$ cat src/rtl/apb_txn_monitor.sv
// Passive APB transaction monitor.
// Watches an APB bus, checks the setup/access handshake, and captures each
// completed transfer into a FIFO of records drained through a valid/ready port.
// Ports:
//   pclk, preset                    clock, synchronous active-high reset
//   psel..pslverr                   observed APB signals (never driven)
//   out_valid/out_ready             record handshake
//   out_addr..out_waits             head record fields
//   clr_err                         clears sticky flags and drop_count
//   err_seq, err_stable, err_onehot, err_timeout, overflow  sticky flags
//   drop_count                      records lost to a full FIFO (saturating)
module apb_txn_monitor #(
  parameter int unsigned ADDR_WIDTH   = 32,
  parameter int unsigned DATA_WIDTH   = 32,
  parameter int unsigned NO_OF_SLAVES = 1,
  parameter int unsigned FIFO_DEPTH   = 8,
  parameter int unsigned WAIT_W       = 8,
  parameter int unsigned TIMEOUT      = 0,
  localparam int unsigned STRB_W      = DATA_WIDTH / 8,
  localparam int unsigned SLV_W       = (NO_OF_SLAVES > 1) ? $clog2(NO_OF_SLAVES) : 1
) (
  input  logic                    pclk,
  input  logic                    preset,
  input  logic [NO_OF_SLAVES-1:0] psel,
  input  logic                    penable,
  input  logic                    pwrite,
  input  logic [ADDR_WIDTH-1:0]   paddr,
  input  logic [DATA_WIDTH-1:0]   pwdata,
  input  logic [STRB_W-1:0]       pstrb,
  input  logic [2:0]              pprot,
  input  logic                    pready,
  input  logic [DATA_WIDTH-1:0]   prdata,
  input  logic                    pslverr,
  output logic                    out_valid,
  input  logic                    out_ready,
  output logic [ADDR_WIDTH-1:0]   out_addr,
  output logic [DATA_WIDTH-1:0]   out_data,
  output logic                    out_write,
  output logic [STRB_W-1:0]       out_strb,
  output logic [2:0]              out_prot,
  output logic                    out_slverr,
  output logic [SLV_W-1:0]        out_slave,
  output logic [WAIT_W-1:0]       out_waits,
  input  logic                    clr_err,
  output logic                    err_seq,
  output logic                    err_stable,
  output logic                    err_onehot,
  output logic                    err_timeout,
  output logic                    overflow,
  output logic [15:0]             drop_count
);

  localparam int unsigned PTR_W = $clog2(FIFO_DEPTH);
  localparam int unsigned CNT_W = PTR_W + 1;

  typedef struct packed {
    logic [ADDR_WIDTH-1:0] addr;
    logic [DATA_WIDTH-1:0] data;
    logic                  write;
    logic [STRB_W-1:0]     strb;
    logic [2:0]            prot;
    logic                  slverr;
    logic [SLV_W-1:0]      slave;
    logic [WAIT_W-1:0]     waits;
  } rec_t;

  typedef enum logic {S_IDLE, S_ACCESS} state_t;

  state_t                  state, state_nxt;
  logic [NO_OF_SLAVES-1:0] lat_psel, lat_psel_nxt;
  logic [ADDR_WIDTH-1:0]   lat_addr, lat_addr_nxt;
  logic                    lat_write, lat_write_nxt;
  logic [DATA_WIDTH-1:0]   lat_wdata, lat_wdata_nxt;
  logic [STRB_W-1:0]       lat_strb, lat_strb_nxt;
  logic [2:0]              lat_prot, lat_prot_nxt;
  logic [WAIT_W-1:0]       wait_cnt, wait_nxt;

  rec_t                    mem [FIFO_DEPTH];
  rec_t                    out_q, head_nxt, push_rec;
  logic [PTR_W-1:0]        rd_ptr, wr_ptr, rd_nxt, wr_nxt;
  logic [CNT_W-1:0]        count, count_nxt, count_after_pop;
  logic                    out_valid_nxt;

  logic psel_multi, psel_ok, push, push_ok, pop, full, drop, timeout_hit;
  logic set_seq, set_stable, set_timeout;
  logic [SLV_W-1:0]        slv_idx;
  logic err_seq_nxt, err_stable_nxt, err_onehot_nxt, err_timeout_nxt, overflow_nxt;
  logic [15:0]             drop_nxt;

  // More than one select bit set: clear lowest set bit and test for leftovers.
  assign psel_multi  = (psel & (psel - NO_OF_SLAVES'(1))) != '0;
  assign psel_ok     = (psel != '0) && !psel_multi;
  assign timeout_hit = (TIMEOUT != 0) && ((64'(wait_cnt) + 64'd1) >= 64'(TIMEOUT));

  // Binary index of the latched (one-hot) select.
  always_comb begin
    slv_idx = '0;
    for (int i = 0; i < NO_OF_SLAVES; i++) begin
      if (lat_psel[i]) slv_idx = SLV_W'(i);
    end
  end

  always_comb begin
    push_rec.addr   = lat_addr;
    push_rec.data   = lat_write ? lat_wdata : prdata;
    push_rec.write  = lat_write;
    push_rec.strb   = lat_strb;
    push_rec.prot   = lat_prot;
    push_rec.slverr = pslverr;
    push_rec.slave  = slv_idx;
    push_rec.waits  = wait_cnt;
  end

  // Protocol FSM: next state, setup latch, wait counter, error/push strobes.
  always_comb begin
    state_nxt     = state;
    lat_psel_nxt  = lat_psel;
    lat_addr_nxt  = lat_addr;
    lat_write_nxt = lat_write;
    lat_wdata_nxt = lat_wdata;
    lat_strb_nxt  = lat_strb;
    lat_prot_nxt  = lat_prot;
    wait_nxt      = wait_cnt;
    set_seq       = 1'b0;
    set_stable    = 1'b0;
    set_timeout   = 1'b0;
    push          = 1'b0;
    case (state)
      S_IDLE: begin
        if (psel_ok) begin
          if (!penable) begin
            lat_psel_nxt  = psel;
            lat_addr_nxt  = paddr;
            lat_write_nxt = pwrite;
            lat_wdata_nxt = pwdata;
            lat_strb_nxt  = pstrb;
            lat_prot_nxt  = pprot;
            wait_nxt      = '0;
            state_nxt     = S_ACCESS;
          end else begin
            set_seq = 1'b1;
          end
        end
      end
      S_ACCESS: begin
        if (!psel_ok || (psel != lat_psel) || !penable) begin
          set_seq   = 1'b1;
          state_nxt = S_IDLE;
        end else begin
          set_stable = (paddr != lat_addr) || (pwrite != lat_write) ||
                       (pstrb != lat_strb) || (pprot != lat_prot) ||
                       (lat_write && (pwdata != lat_wdata));
          if (pready) begin
            push      = 1'b1;
            state_nxt = S_IDLE;
          end else if (timeout_hit) begin
            set_timeout = 1'b1;
            state_nxt   = S_IDLE;
          end else if (wait_cnt != '1) begin
            wait_nxt = wait_cnt + WAIT_W'(1);
          end
        end
      end
      default: state_nxt = S_IDLE;
    endcase
  end

  // FIFO bookkeeping; out_q is a registered copy of the post-update head.
  always_comb begin
    full            = count == CNT_W'(FIFO_DEPTH);
    pop             = out_valid && out_ready;
    push_ok         = push && (!full || pop);
    drop            = push && full && !pop;
    count_after_pop = count - CNT_W'(pop);
    count_nxt       = count_after_pop + CNT_W'(push_ok);
    rd_nxt          = rd_ptr + PTR_W'(pop);
    wr_nxt          = wr_ptr + PTR_W'(push_ok);
    out_valid_nxt   = count_nxt != '0;
    if (count_nxt == '0)            head_nxt = '0;
    else if (count_after_pop == '0) head_nxt = push_rec;
    else                            head_nxt = mem[rd_nxt];
  end

  // Sticky flags: a new event wins over a simultaneous clear.
  always_comb begin
    err_seq_nxt     = set_seq     | (err_seq     & ~clr_err);
    err_stable_nxt  = set_stable  | (err_stable  & ~clr_err);
    err_onehot_nxt  = psel_multi  | (err_onehot  & ~clr_err);
    err_timeout_nxt = set_timeout | (err_timeout & ~clr_err);
    overflow_nxt    = drop        | (overflow    & ~clr_err);
    if (clr_err)                            drop_nxt = 16'(drop);
    else if (drop && drop_count != 16'hFFFF) drop_nxt = drop_count + 16'd1;
    else                                    drop_nxt = drop_count;
  end

  always_ff @(posedge pclk) begin
    if (preset) begin
      state       <= S_IDLE;
      lat_psel    <= '0;
      lat_addr    <= '0;
      lat_write   <= 1'b0;
      lat_wdata   <= '0;
      lat_strb    <= '0;
      lat_prot    <= '0;
      wait_cnt    <= '0;
      rd_ptr      <= '0;
      wr_ptr      <= '0;
      count       <= '0;
      out_valid   <= 1'b0;
      out_q       <= '0;
      err_seq     <= 1'b0;
      err_stable  <= 1'b0;
      err_onehot  <= 1'b0;
      err_timeout <= 1'b0;
      overflow    <= 1'b0;
      drop_count  <= '0;
    end else begin
      state       <= state_nxt;
      lat_psel    <= lat_psel_nxt;
      lat_addr    <= lat_addr_nxt;
      lat_write   <= lat_write_nxt;
      lat_wdata   <= lat_wdata_nxt;
      lat_strb    <= lat_strb_nxt;
      lat_prot    <= lat_prot_nxt;
      wait_cnt    <= wait_nxt;
      rd_ptr      <= rd_nxt;
      wr_ptr      <= wr_nxt;
      count       <= count_nxt;
      out_valid   <= out_valid_nxt;
      out_q       <= head_nxt;
      err_seq     <= err_seq_nxt;
      err_stable  <= err_stable_nxt;
      err_onehot  <= err_onehot_nxt;
      err_timeout <= err_timeout_nxt;
      overflow    <= overflow_nxt;
      drop_count  <= drop_nxt;
    end
  end

  // Record storage needs no reset; pointers define what is valid.
  always_ff @(posedge pclk) begin
    if (!preset && push_ok) mem[wr_ptr] <= push_rec;
  end

  assign out_addr   = out_q.addr;
  assign out_data   = out_q.data;
  assign out_write  = out_q.write;
  assign out_strb   = out_q.strb;
  assign out_prot   = out_q.prot;
  assign out_slverr = out_q.slverr;
  assign out_slave  = out_q.slave;
  assign out_waits  = out_q.waits;

endmodule

$ cat config.mk
export PLATFORM = asap7
export DESIGN_NAME = apb_txn_monitor
export DESIGN_NICKNAME = d
export VERILOG_FILES = /design/src/rtl/apb_txn_monitor.sv
export SDC_FILE = /design/constraint.sdc
export NUM_CORES = 1
export LEC_CHECK = 0
export CORE_MARGIN = 1.5
export CORE_UTILIZATION = 68
export CORNER = WC
export CTS_BUF_LIST = BUFx16f_ASAP7_75t_R
export DETAILED_ROUTE_END_ITERATION = 10
export DONT_BUFFER_PORTS = 1
export PLACE_DENSITY = 0.95
export RECOVER_POWER = 50
export SYNTH_ARGS = -nofsm -noshare
export SYNTH_HDL_FRONTEND = slang
export SYNTH_SLANG_ARGS = --single-unit
$ cat constraint.sdc
# times in ps, capacitances in fF
create_clock -name pclk -period 770 [get_ports pclk]
set_input_delay 115.5 -clock pclk [delete_from_list [all_inputs] [get_ports pclk]]
set_output_delay 115.5 -clock pclk [all_outputs]
set_load 10 [all_outputs]
==> run summary, run 1 <==
Run status -> finished with violations
Violated checks -> max-slew violations
Data required time of the critical path -> 860 ps
Setup repair after global routing missed its margin -> false
Port Buffer Count -> 0
Total DRC errors in the routed layout -> 0
Netlist area before placement -> 579.5 um2
Clock sink count -> 843
Final-report hold violation count -> 0
Post-route clock skew -> 15.67 ps
Hold Path Depth -> 1
Post-synthesis cell count -> 4125
# Max-Cap Violations -> 0
Inserted Clock Buffers -> 45
Max H-tree Level -> 2
Worst min-delay path class -> input port to register
Number of warning messages in the yosys log -> 1
Post-place setup slack -> 119.9 ps
Worst IR drop on VDD -> 0.002647 V
Power density over the cells -> 4338 nW/um2
Clock-pin transition on the worst setup and hold timing paths -> 24 ps
Area of the multi-input gates -> 283.8 um2
Routability cong. -> 0.5816
Global-route congestion overflow total -> 0
Dpl hpwl -> 7715 um
Startpoint type of the worst setup path -> register
Worst slew margin relative to its limit -> -0.5767
Type of the worst setup path -> register to register
Fmax -> 1402 MHz
Clock root buffer -> BUFx16f_ASAP7_75t_R
Least-Margin Pin Slew -> 504.6 ps
Via density -> 9.339
Initial drt markers -> 980
Horiz. Die Dim -> 32.19 um
Arrival time at the worst endpoint -> 803 ps
Type of element capturing the critical path -> register
Later-pin clock latency in the skew report -> 121 ps
Starting density of the core -> 0.6879
Die Height -> 32.19 um
Maximum fanout along the worst path -> 44
Post-Syn Area per Cell -> 0.1405 um2
Number of max-slew violations in the final report -> 749
Sequential element share of the synthesized area -> 0.4242
Period Utilization, post-route -> 0.9261
DIE AREA -> 1036 um2
Count of pins on the block boundary -> 216
Standard-cell rows -> 107
Total via count in the routed design -> 37680
DR WL/cell -> 3.137 um
Floorplan Core Area -> 842.4 um2
Design Power -> 2.478 mW
First drt pass iteration count -> 6
Count of fill cells added during filler insertion -> 3531
Number of global-route vias before repair -> 33680
Count of state elements after synthesis -> 843
# Post-CTS Setup Buffers -> 0
Post-route minimum period -> 713.1 ps
Signed area change from the synthesized netlist to the final layout -> -1.429%
TritonCTS clock tree -> built
Post-Synthesis Net Count -> 4237
Layout net count -> 3845
Commonest non-fill, non-tap cells in the layout -> DFFHQNx1_ASAP7_75t_R (842), OA21x2_ASAP7_75t_R (777), NAND2x1_ASAP7_75t_R (692), AOI211x1_ASAP7_75t_R (324), AND3x1_ASAP7_75t_R (218)
Number of antenna repair diodes -> 0
Leakage -> 7349 nW
First-pass GRT wire length -> 18920 um
Number of unique standard cell types used by synthesis -> 37
Total wire length after detailed routing -> 12660 um
Largest net degree at the start of global routing -> 103
Proportion of synthesized flip-flops having asynchronous set or reset -> 0
Final hold slack -> 10.22 ps
Global Route Usage Sum -> 0.1406
Sequential Area -> 245.8 um2
Setup Total Neg Slack -> 0 ps
Ys flop type -> DFFHQNx1_ASAP7_75t_R
Setup-failing EPs final -> 0
Leading cell type in the layout, fill and taps excluded -> DFFHQNx1_ASAP7_75t_R
Ratio of cells with drive above 1 in the final layout -> 0.3504
Buffers from clock root to sink, at most -> 3
Least setup slack across all paths after layout -> 56.94 ps
R2R cell count -> 8
Antenna-violating nets left -> 0
[where the power goes]
group / leakage (nW) / internal, mW / switching, mW
registers: 2680 / 1.12 / 0.0423
logic: 4290 / 0.174 / 0.428
clock network: 377 / 0.345 / 0.365
total: 7350 / 1.64 / 0.835
[registers in the layout, indices dropped and copies added (netlist names), 3 cells and up]
name,flops
drop_count,16
out_waits,8
lat_addr,32
out_strb,4
mem,648
rd_ptr,3
out_addr,32
out_prot,3
count,4
wait_cnt,8
out_data,32
wr_ptr,3
lat_strb,4
lat_prot,3
lat_wdata,32
[Yosys cell counts, types with 2 or more instances]
cell | number | share of area
AOI21x1_ASAP7_75t_R | 10 | 0.0020
OR2x2_ASAP7_75t_R | 50 | 0.0075
BUFx4f_ASAP7_75t_R | 25 | 0.0050
OAI21x1_ASAP7_75t_R | 8 | 0.0016
OA211x2_ASAP7_75t_R | 157 | 0.032
NAND2x1_ASAP7_75t_R | 692 | 0.10
DFFHQNx1_ASAP7_75t_R | 843 | 0.42
AO21x1_ASAP7_75t_R | 48 | 0.0072
BUFx6f_ASAP7_75t_R | 18 | 0.0045
BUFx3_ASAP7_75t_R | 127 | 0.019
XNOR2x2_ASAP7_75t_R | 76 | 0.021
NAND3x1_ASAP7_75t_R | 4 | 0.0011
AND3x1_ASAP7_75t_R | 218 | 0.033
OA33x2_ASAP7_75t_R | 80 | 0.020
AO22x1_ASAP7_75t_R | 2 | 0.00045
OR4x1_ASAP7_75t_R | 33 | 0.0058
AND4x1_ASAP7_75t_R | 4 | 0.00070
NOR2x1_ASAP7_75t_R | 53 | 0.0080
BUFx2_ASAP7_75t_R | 347 | 0.044
OAI22x1_ASAP7_75t_R | 4 | 0.0010
BUFx12f_ASAP7_75t_R | 2 | 0.00091
AND2x2_ASAP7_75t_R | 17 | 0.0026
AO32x1_ASAP7_75t_R | 2 | 0.00040
OR5x1_ASAP7_75t_R | 8 | 0.0016
OR3x1_ASAP7_75t_R | 19 | 0.0029
OA21x2_ASAP7_75t_R | 777 | 0.14
AOI211x1_ASAP7_75t_R | 324 | 0.098
AOI22x1_ASAP7_75t_R | 2 | 0.00050
INVx1_ASAP7_75t_R | 167 | 0.013
[timing repair]
action                                  CTS  global route
endpoints found under the setup margin    0             0
hold buffers                              1             0
resized for setup                         0             0
hold endpoints to repair                  4             0
[stage by stage]
| stage | instances | area [um2] | util |
|---|---|---|---|
| 2_1_floorplan | 4125 | 579.5 | - |
| 3_3_place_gp | 3953 | 553.5 | 0.6570 |
| 3_5_place_dp | 3953 | 553.5 | 0.6570 |
| 4_1_cts | 4035 | 572.3 | 0.6793 |
| 5_1_grt | 4035 | 571.3 | 0.6781 |
| 6_report | 4035 | 571.3 | 0.6781 |
[layout make-up]
class,count,area share
repair buffers,80,0.01327
clock inverters,34,0.006355
tie cells,1,0.00007657
inverters,168,0.01299
multi-input cells,2594,0.4969
clock buffers,47,0.02639
well taps,268,0.01368
flip-flops and latches,843,0.4304
[cell families (layout without fill, tap and decap cells)]
logic type | count (synthesis) | after routing | share of synthesized area
flip-flops | 843 | 843 | 0.4242
other | 1 | 1 | 0.00007547
buffers and inverters | 687 | 329 | 0.08604
AND/OR/NAND/NOR | 1101 | 1101 | 0.1682
AO/OA/AOI/OAI | 1416 | 1416 | 0.3002
XOR/XNOR | 77 | 77 | 0.02131
[worst paths after layout]
| kind | slack [ps] | end | startpoint |
|---|---|---|---|
| worst min register to register | 80 | err_stable | err_stable |
| worst max register to register | 57 | mem[6][26] | count[1] |
| worst min-delay path | 10 | mem[4][8] | pslverr |
| worst max-delay path | 57 | mem[6][26] | count[1] |
[critical path, cell delays in order, from the launching register on]
cell and delay (ps):
DFFHQNx1_ASAP7_75t_R 110, AND3x1_ASAP7_75t_R 45, OA211x2_ASAP7_75t_R 77, OR3x1_ASAP7_75t_R 61
OR4x1_ASAP7_75t_R 70, BUFx2_ASAP7_75t_R 84, BUFx3_ASAP7_75t_R 105, NAND2x1_ASAP7_75t_R 48
OA21x2_ASAP7_75t_R 40
[per-layer routing]
metal,wire [um],global-route usage
M7,0,0
M5,494,0.03211
M6,28,0.001428
M4,2072,0.04793
M2,3977,0.3181
M3,6086,0.2864
(Power assumes the default switching activity.)
==> run 2, diff against run 1 <==
CORE_UTILIZATION = 70   (was 68)
CTS_BUF_LIST = BUFx4_ASAP7_75t_R   (was BUFx16f_ASAP7_75t_R)
GPL_ROUTABILITY_DRIVEN = 0   (was default)
==> run 2 against run 1 <==
Net effect: the run still ends with max-slew violations unresolved; core utilization grew 4.5 points; clock power grew 6.6%; power grew 2.8%; sequential share of layout area shrank 1.7 points; non-clock buffer count grew 255; worst setup slack lost 7.6 ps; combinational power grew 4.1%; maximum frequency shrank 1.1%; critical path depth shrank 1; via count grew 7.5%; wire length grew 11%; largest power group unchanged.
==> run summary, run 2 (synthesized netlist as in run 1, its figures left out) <==
Run status -> finished with violations (unchanged)
Violated checks -> max-slew violations (unchanged)
Later-pin clock latency in the skew report -> 185 ps (was 121 ps)
Number of global-route vias before repair -> 36420 (was 33680)
Starting density of the core -> 0.7049 (was 0.6879)
Cell type group with the largest total delay on the critical path -> simple AND/OR/NAND/NOR gates (unchanged)
Data required time of the critical path -> 924 ps (was 860 ps)
Post-route minimum period -> 720.7 ps (was 713.1 ps)
Total via count in the routed design -> 40520 (was 37680)
Signed area change from the synthesized netlist to the final layout -> 2.576% (was -1.429%)
Hold-fix buffers at CTS -> 183 (was 1)
# Max-Cap Violations -> 0 (unchanged)
Setup repair after global routing missed its margin -> false (unchanged)
Global Route Usage Sum -> 0.1549 (was 0.1406)
Cell with the biggest individual delay on the critical path -> BUFx2_ASAP7_75t_R (was DFFHQNx1_ASAP7_75t_R)
Number of max-slew violations in the final report -> 741 (was 749)
Largest net degree at the start of global routing -> 111 (was 103)
Maximum fanout along the worst path -> 44 (unchanged)
Layout net count -> 4200 (was 3845)
CP Launch Point -> count[1] (unchanged)
Arrival time at the worst endpoint -> 874 ps (was 803 ps)
Leakage -> 7648 nW (was 7349 nW)
Power density over the cells -> 4286 nW/um2 (was 4338 nW/um2)
Number of antenna repair diodes -> 0 (unchanged)
Final Cell Area -> 594.5 um2 (was 571.3 um2)
Post-cts sizing count -> 0 (unchanged)
DR WL/cell -> 3.161 um (was 3.137 um)
Worst IR drop on VDD -> 0.002833 V (was 0.002647 V)
First-pass GRT wire length -> 20070 um (was 18920 um)
Routing layer with the top usage in global route -> M2 (unchanged)
Max FFs per register -> 648 (unchanged)
Total DRC errors in the routed layout -> 0 (unchanged)
Antenna-violating nets left -> 0 (unchanged)
Global-route congestion overflow total -> 0 (unchanged)
Startpoint of the most critical hold path -> preset (was pslverr)
Commonest non-fill, non-tap cells in the layout -> DFFHQNx1_ASAP7_75t_R (843), OA21x2_ASAP7_75t_R (777), NAND2x1_ASAP7_75t_R (692), AOI211x1_ASAP7_75t_R (324), BUFx2_ASAP7_75t_R (290) (was DFFHQNx1_ASAP7_75t_R (842), OA21x2_ASAP7_75t_R (777), NAND2x1_ASAP7_75t_R (692), AOI211x1_ASAP7_75t_R (324), AND3x1_ASAP7_75t_R (218))
CP Buf/Inv Count -> 1 (was 2)
Total wire length after detailed routing -> 14040 um (was 12660 um)
DIE AREA -> 1010 um2 (was 1036 um2)
Standard-cell rows -> 106 (was 107)
Leading cell type in the layout, fill and taps excluded -> DFFHQNx1_ASAP7_75t_R (unchanged)
Least-Margin Pin Slew -> 498.8 ps (was 504.6 ps)
Maximum cell stage delay along the critical path -> 128 ps (was 110 ps)
Die Height -> 31.77 um (was 32.19 um)
Design Power -> 2.548 mW (was 2.478 mW)
TritonCTS clock tree -> built (unchanged)
Inserted Clock Buffers -> 145 (was 45)
Post-route insts no fill -> 4441 (was 4035)
Worst min-delay path class -> input port to register (unchanged)
Startpoint type of the worst setup path -> register (unchanged)
GR M2 Demand/Resource -> 0.3357 (was 0.3181)
Top register by number of flip-flops -> mem (unchanged)
Clock sink count -> 843 (unchanged)
Max H-tree Level -> 4 (was 2)
Least setup slack across all paths after layout -> 49.33 ps (was 56.94 ps)
Via density -> 9.124 (was 9.339)
Buffers from clock root to sink, at most -> 3 (unchanged)
Count of pins on the block boundary -> 216 (unchanged)
Setup Total Neg Slack -> 0 ps (unchanged)
Fmax -> 1388 MHz (was 1402 MHz)
Post-route clock skew -> 17.01 ps (was 15.67 ps)
Launch instance of the worst register-to-register path -> count[1] (unchanged)
Final hold slack -> 12.77 ps (was 10.22 ps)
Period Utilization, post-route -> 0.9359 (was 0.9261)
Worst slew margin relative to its limit -> -0.5587 (was -0.5767)
Clock-pin transition on the worst setup and hold timing paths -> 27 ps (was 24 ps)
Type of element capturing the critical path -> register (unchanged)
Type of the worst setup path -> register to register (unchanged)
Ratio of cells with drive above 1 in the final layout -> 0.4151 (was 0.3504)
Initial drt markers -> 978 (was 980)
Setup-failing EPs final -> 0 (unchanged)
Dpl hpwl -> 7601 um (was 7715 um)
Floorplan Core Area -> 822.2 um2 (was 842.4 um2)
Final Core Density -> 0.7230 (was 0.6781)
GR Util M4 -> 0.04961 (was 0.04793)
Port Buffer Count -> 0 (unchanged)
Final-report hold violation count -> 0 (unchanged)
Number of cells in the design after placement -> 3948 (was 3953)
Ordered list of cells on the worst path -> AND3x1, OA211x2, OR4x1, OR3x1, BUFx2, NAND2x1, OA21x2 (was AND3x1, OA211x2, OR3x1, OR4x1, BUFx2, BUFx3, NAND2x1, OA21x2)
Horiz. Die Dim -> 31.77 um (was 32.19 um)
Clock root buffer -> BUFx4_ASAP7_75t_R (was BUFx16f_ASAP7_75t_R)
# Post-CTS Setup Buffers -> 0 (unchanged)
Global-route M3 utilization -> 0.3259 (was 0.2864)
Post-place setup slack -> 144.4 ps (was 119.9 ps)
Area post-placement -> 553.0 um2 (was 553.5 um2)
First drt pass iteration count -> 4 (was 6)
==> run 2: cell count changes in the layout (fill, tap and decap cells not counted), moves of 6 or more <==
cell,delta
BUFx4_ASAP7_75t_R,+211
BUFx2_ASAP7_75t_R,+260
BUFx5_ASAP7_75t_R,-9
BUFx16f_ASAP7_75t_R,-47
INVx1_ASAP7_75t_R,-6
BUFx6f_ASAP7_75t_R,+7
==> run 2: worst paths after layout <==
path	to	slack [ps]	cells past startpoint
hold reg to reg	drop_count[14]	90	1
hold / removal	wait_cnt[0]	13	2
setup reg to reg	mem[5][41]	49	7
setup / recovery	mem[5][41]	49	7
==> run 2: layout make-up <==
cell class	count	area, um2
Clock buffer	211	21.53
Clock inverter	23	1.458
Fill cell	3127	227.7
Inverter	168	7.421
Multi-Input combinational cell	2594	283.8
Sequential cell	843	245.8
Tap cell	266	7.757
Tie cell	1	0.04374
Timing Repair Buffer	335	26.59
==> run 2: layer usage <==
layer / wire length, um / share of wire
M7: 27 / 0.0019
M6: 13 / 0.00093
M5: 655 / 0.047
M4: 2316 / 0.16
M3: 6989 / 0.50
M2: 4036 / 0.29
==> run 2: power breakdown <==
group,switching [mW],internal [mW]
Sequential,0.0428,1.12
Clock,0.370,0.387
Combinational,0.440,0.186
==> run 3, diff against run 2 <==
CORE_UTILIZATION = 59   (was 70)
PLACE_DENSITY = 0.92   (was 0.95)
clock period = 590 ps   (was 770 ps; I/O delays follow)
==> run 3 against run 2 <==
Net effect: the flow finishes with violations (negative setup slack); critical path depth up 1; combinational power is 37% higher; clock power increased by 29%; clock skew up 1.1 ps; cell count grew 4.9%; worst setup slack worse by 59 ps; die area up 17%; power is 32% higher; maximum frequency up 20%; wire length up 2.4%; non-clock buffer count grew 199; count of clock-buffer cells in the layout is 13 lower; critical path type unchanged; critical endpoint is now out_data[9].
==> run summary, run 3 (synthesized netlist as in run 1, its figures left out) <==
Area of the multi-input gates -> 283.9 um2 (was 283.8 um2)
Uppermost layer routed -> M7 (unchanged)
Setup Total Neg Slack -> -72.61 ps (was 0 ps)
Later-pin clock latency in the skew report -> 187 ps (was 185 ps)
TritonCTS clock tree -> built (unchanged)
Max FFs per register -> 648 (unchanged)
Sequential Area -> 245.8 um2 (unchanged)
Post-route clock skew -> 18.14 ps (was 17.01 ps)
Horiz. Die Dim -> 34.34 um (was 31.77 um)
# Max-Cap Violations -> 0 (unchanged)
Sum of M3 wire segment lengths after detailed routing -> 7299 um (was 6989 um)
Ordered list of cells on the worst path -> INVx4, AO21x2, BUFx6f, BUFx8, AND3x1, AOI211x1, OA33x2, OA211x2 (was AND3x1, OA211x2, OR4x1, OR3x1, BUFx2, NAND2x1, OA21x2)
Power density over the cells -> 5495 nW/um2 (was 4286 nW/um2)
CP Launch Point -> out_valid (was count[1])
Launch instance of the worst register-to-register path -> out_valid (was count[1])
Worst slew margin relative to its limit -> 0.02757 (was -0.5587)
Count of pins on the block boundary -> 216 (unchanged)
Total via count in the routed design -> 41280 (was 40520)
First drt pass iteration count -> 4 (unchanged)
Dpl hpwl -> 7757 um (was 7601 um)
Antenna-violating nets left -> 0 (unchanged)
Global-route congestion overflow total -> 0 (unchanged)
Leakage -> 7957 nW (was 7648 nW)
Worst setup path endpoint -> out_data[9] (was mem[5][41])
Clock-pin transition on the worst setup and hold timing paths -> 26 ps (was 27 ps)
Cell type group with the largest total delay on the critical path -> compound AO/OA/AOI/OAI gates (was simple AND/OR/NAND/NOR gates)
Signed area change from the synthesized netlist to the final layout -> 5.459% (was 2.576%)
Reg-to-reg setup timing slack -> -10 ps (was 49 ps)
CP Buf/Inv Count -> 3 (was 1)
Standard-cell rows -> 115 (was 106)
Clock sink count -> 843 (unchanged)
Buffers from clock root to sink, at most -> 3 (unchanged)
Least-Margin Pin Slew -> 311.2 ps (was 498.8 ps)
M4 layer wire length in the routed design -> 2171 um (was 2316 um)
# Post-CTS Setup Buffers -> 0 (unchanged)
Worst min-delay path class -> input port to register (unchanged)
Maximum fanout along the worst path -> 79 (was 44)
Cell with the biggest individual delay on the critical path -> DFFHQNx1_ASAP7_75t_R (was BUFx2_ASAP7_75t_R)
Setup-failing EPs final -> 18 (was 0)
Number of cells in the design after placement -> 4016 (was 3948)
Run status -> finished with violations (unchanged)
Total number of cells along the worst setup path -> 8 (was 7)
Startpoint type of the worst setup path -> register (unchanged)
Final-report hold violation count -> 0 (unchanged)
Floorplan Core Area -> 972.5 um2 (was 822.2 um2)
Total DRC errors in the routed layout -> 0 (unchanged)
DIE AREA -> 1179 um2 (was 1010 um2)
Number of antenna repair diodes -> 0 (unchanged)
Type of element capturing the critical path -> register (unchanged)
Inserted Clock Buffers -> 147 (was 145)
Layout net count -> 4401 (was 4200)
Arrival time at the worst endpoint -> 766 ps (was 874 ps)
Fmax -> 1667 MHz (was 1388 MHz)
Worst IR drop on VDD -> 0.003526 V (was 0.002833 V)
Number of global-route vias before repair -> 37270 (was 36420)
Max H-tree Level -> 4 (unchanged)
Wl on M2 -> 4207 um (was 4036 um)
Initial drt markers -> 959 (was 978)
Count of fill cells added during filler insertion -> 3714 (was 3127)
Period Utilization, post-route -> 1.016 (was 0.9359)
Endpoint of the worst-slack reg-to-reg timing path -> out_data[9] (was mem[5][41])
Post-place setup slack -> 29.70 ps (was 144.4 ps)
Final Core Density -> 0.6285 (was 0.7230)
Post-route insts no fill -> 4660 (was 4441)
R2R cell count -> 8 (was 7)
Maximum cell stage delay along the critical path -> 117 ps (was 128 ps)
Ratio of cells with drive above 1 in the final layout -> 0.4417 (was 0.4151)
Top register by number of flip-flops -> mem (unchanged)
Data required time of the critical path -> 756 ps (was 924 ps)
DR WL/cell -> 3.084 um (was 3.161 um)
Global Route Usage Sum -> 0.1382 (was 0.1549)
Violated checks -> negative setup slack (was max-slew violations)
Largest net degree at the start of global routing -> 97 (was 111)
Total wire length after detailed routing -> 14370 um (was 14040 um)
Starting density of the core -> 0.5959 (was 0.7049)
Via density -> 8.857 (was 9.124)
Type of the worst setup path -> register to register (unchanged)
Least setup slack across all paths after layout -> -9.734 ps (was 49.33 ps)
Number of max-slew violations in the final report -> 0 (was 741)
Commonest non-fill, non-tap cells in the layout -> DFFHQNx1_ASAP7_75t_R (843), OA21x2_ASAP7_75t_R (777), NAND2x1_ASAP7_75t_R (692), BUFx2_ASAP7_75t_R (444), AOI211x1_ASAP7_75t_R (324) (was DFFHQNx1_ASAP7_75t_R (843), OA21x2_ASAP7_75t_R (777), NAND2x1_ASAP7_75t_R (692), AOI211x1_ASAP7_75t_R (324), BUFx2_ASAP7_75t_R (290))
Clock root buffer -> BUFx4_ASAP7_75t_R (unchanged)
Port Buffer Count -> 0 (unchanged)
First-pass GRT wire length -> 21060 um (was 20070 um)
Leading cell type in the layout, fill and taps excluded -> DFFHQNx1_ASAP7_75t_R (unchanged)
Die Height -> 34.34 um (was 31.77 um)
Post-route minimum period -> 599.7 ps (was 720.7 ps)
run 3: changes by cell type in the layout (fill, tap and decap cells not counted), sizes merged:
| cell | before | now |
|---|---|---|
| BUF | 546 | 732 |
| INV | 191 | 202 |
run 3: routing by layer:
| metal | vias to the layer above | global-route usage |
|---|---|---|
| M7 | - | 0.0005619 |
| M4 | 662 | 0.04180 |
| M1 | 14590 | - |
| M2 | 22030 | 0.2922 |
| M3 | 3987 | 0.2925 |
| M5 | 6 | 0.04499 |
| M6 | 2 | 0.0002064 |
run 3: power by group:
part           total (mW)  internal, mW  switching [mW]  leakage (nW)
registers            1.51          1.46          0.0565          2680
logic               0.865         0.276           0.584          4920
clock network       0.979         0.480           0.498           358
run 3: worst min path at each step:
stage / startpoint / end / slack, ps / cells past startpoint
floorplan: err_stable / err_stable / 74 / 1
global placement: err_stable / err_stable / 77 / 1
detailed placement: err_stable / err_stable / 79 / 1
CTS: pwdata[18] / lat_wdata[18] / 0.02 / 4
global route: prdata[15] / mem[1][32] / 0.3 / 4
finish: prdata[15] / mem[1][32] / 14 / 4
run 3: cell type report:
| cell class | count | share of cell area |
|---|---|---|
| clock buffers | 198 | 0.03306 |
| flip-flops and latches | 843 | 0.4022 |
| multi-input cells | 2594 | 0.4644 |
| clock inverters | 34 | 0.003721 |
| repair buffers | 534 | 0.07061 |
| tie cells | 1 | 0.00007157 |
| well taps | 288 | 0.01374 |
| inverters | 168 | 0.01214 |
run 3: worst reg2reg max path, stage by stage (launching register included):
cell and delay, ps:
DFFHQNx1_ASAP7_75t_R 117, INVx4_ASAP7_75t_R 30, AO21x2_ASAP7_75t_R 49, BUFx6f_ASAP7_75t_R 49, BUFx8_ASAP7_75t_R 79, AND3x1_ASAP7_75t_R 117
AOI211x1_ASAP7_75t_R 20, OA33x2_ASAP7_75t_R 68, OA211x2_ASAP7_75t_R 55
run 3: timing repair:
item | CTS | global route
hold buffers | 371 | 41
resized for setup | 0 | 1
endpoints found under the setup margin | 0 | 10
endpoints found under the hold margin | 411 | 84
run 3: through the flow:
step / hold slack, ps / area (um2) / power (mW)
after global placement: 77.06 / 559.3 / 2.354
after CTS: 0.02322 / 608.8 / 3.310
after detailed placement: 79.39 / 559.3 / 2.359
final: 14.36 / 611.2 / 3.358
after global routing: 0.3065 / 611.2 / 3.417
after floorplan: 74.48 / 579.5 / 2.286
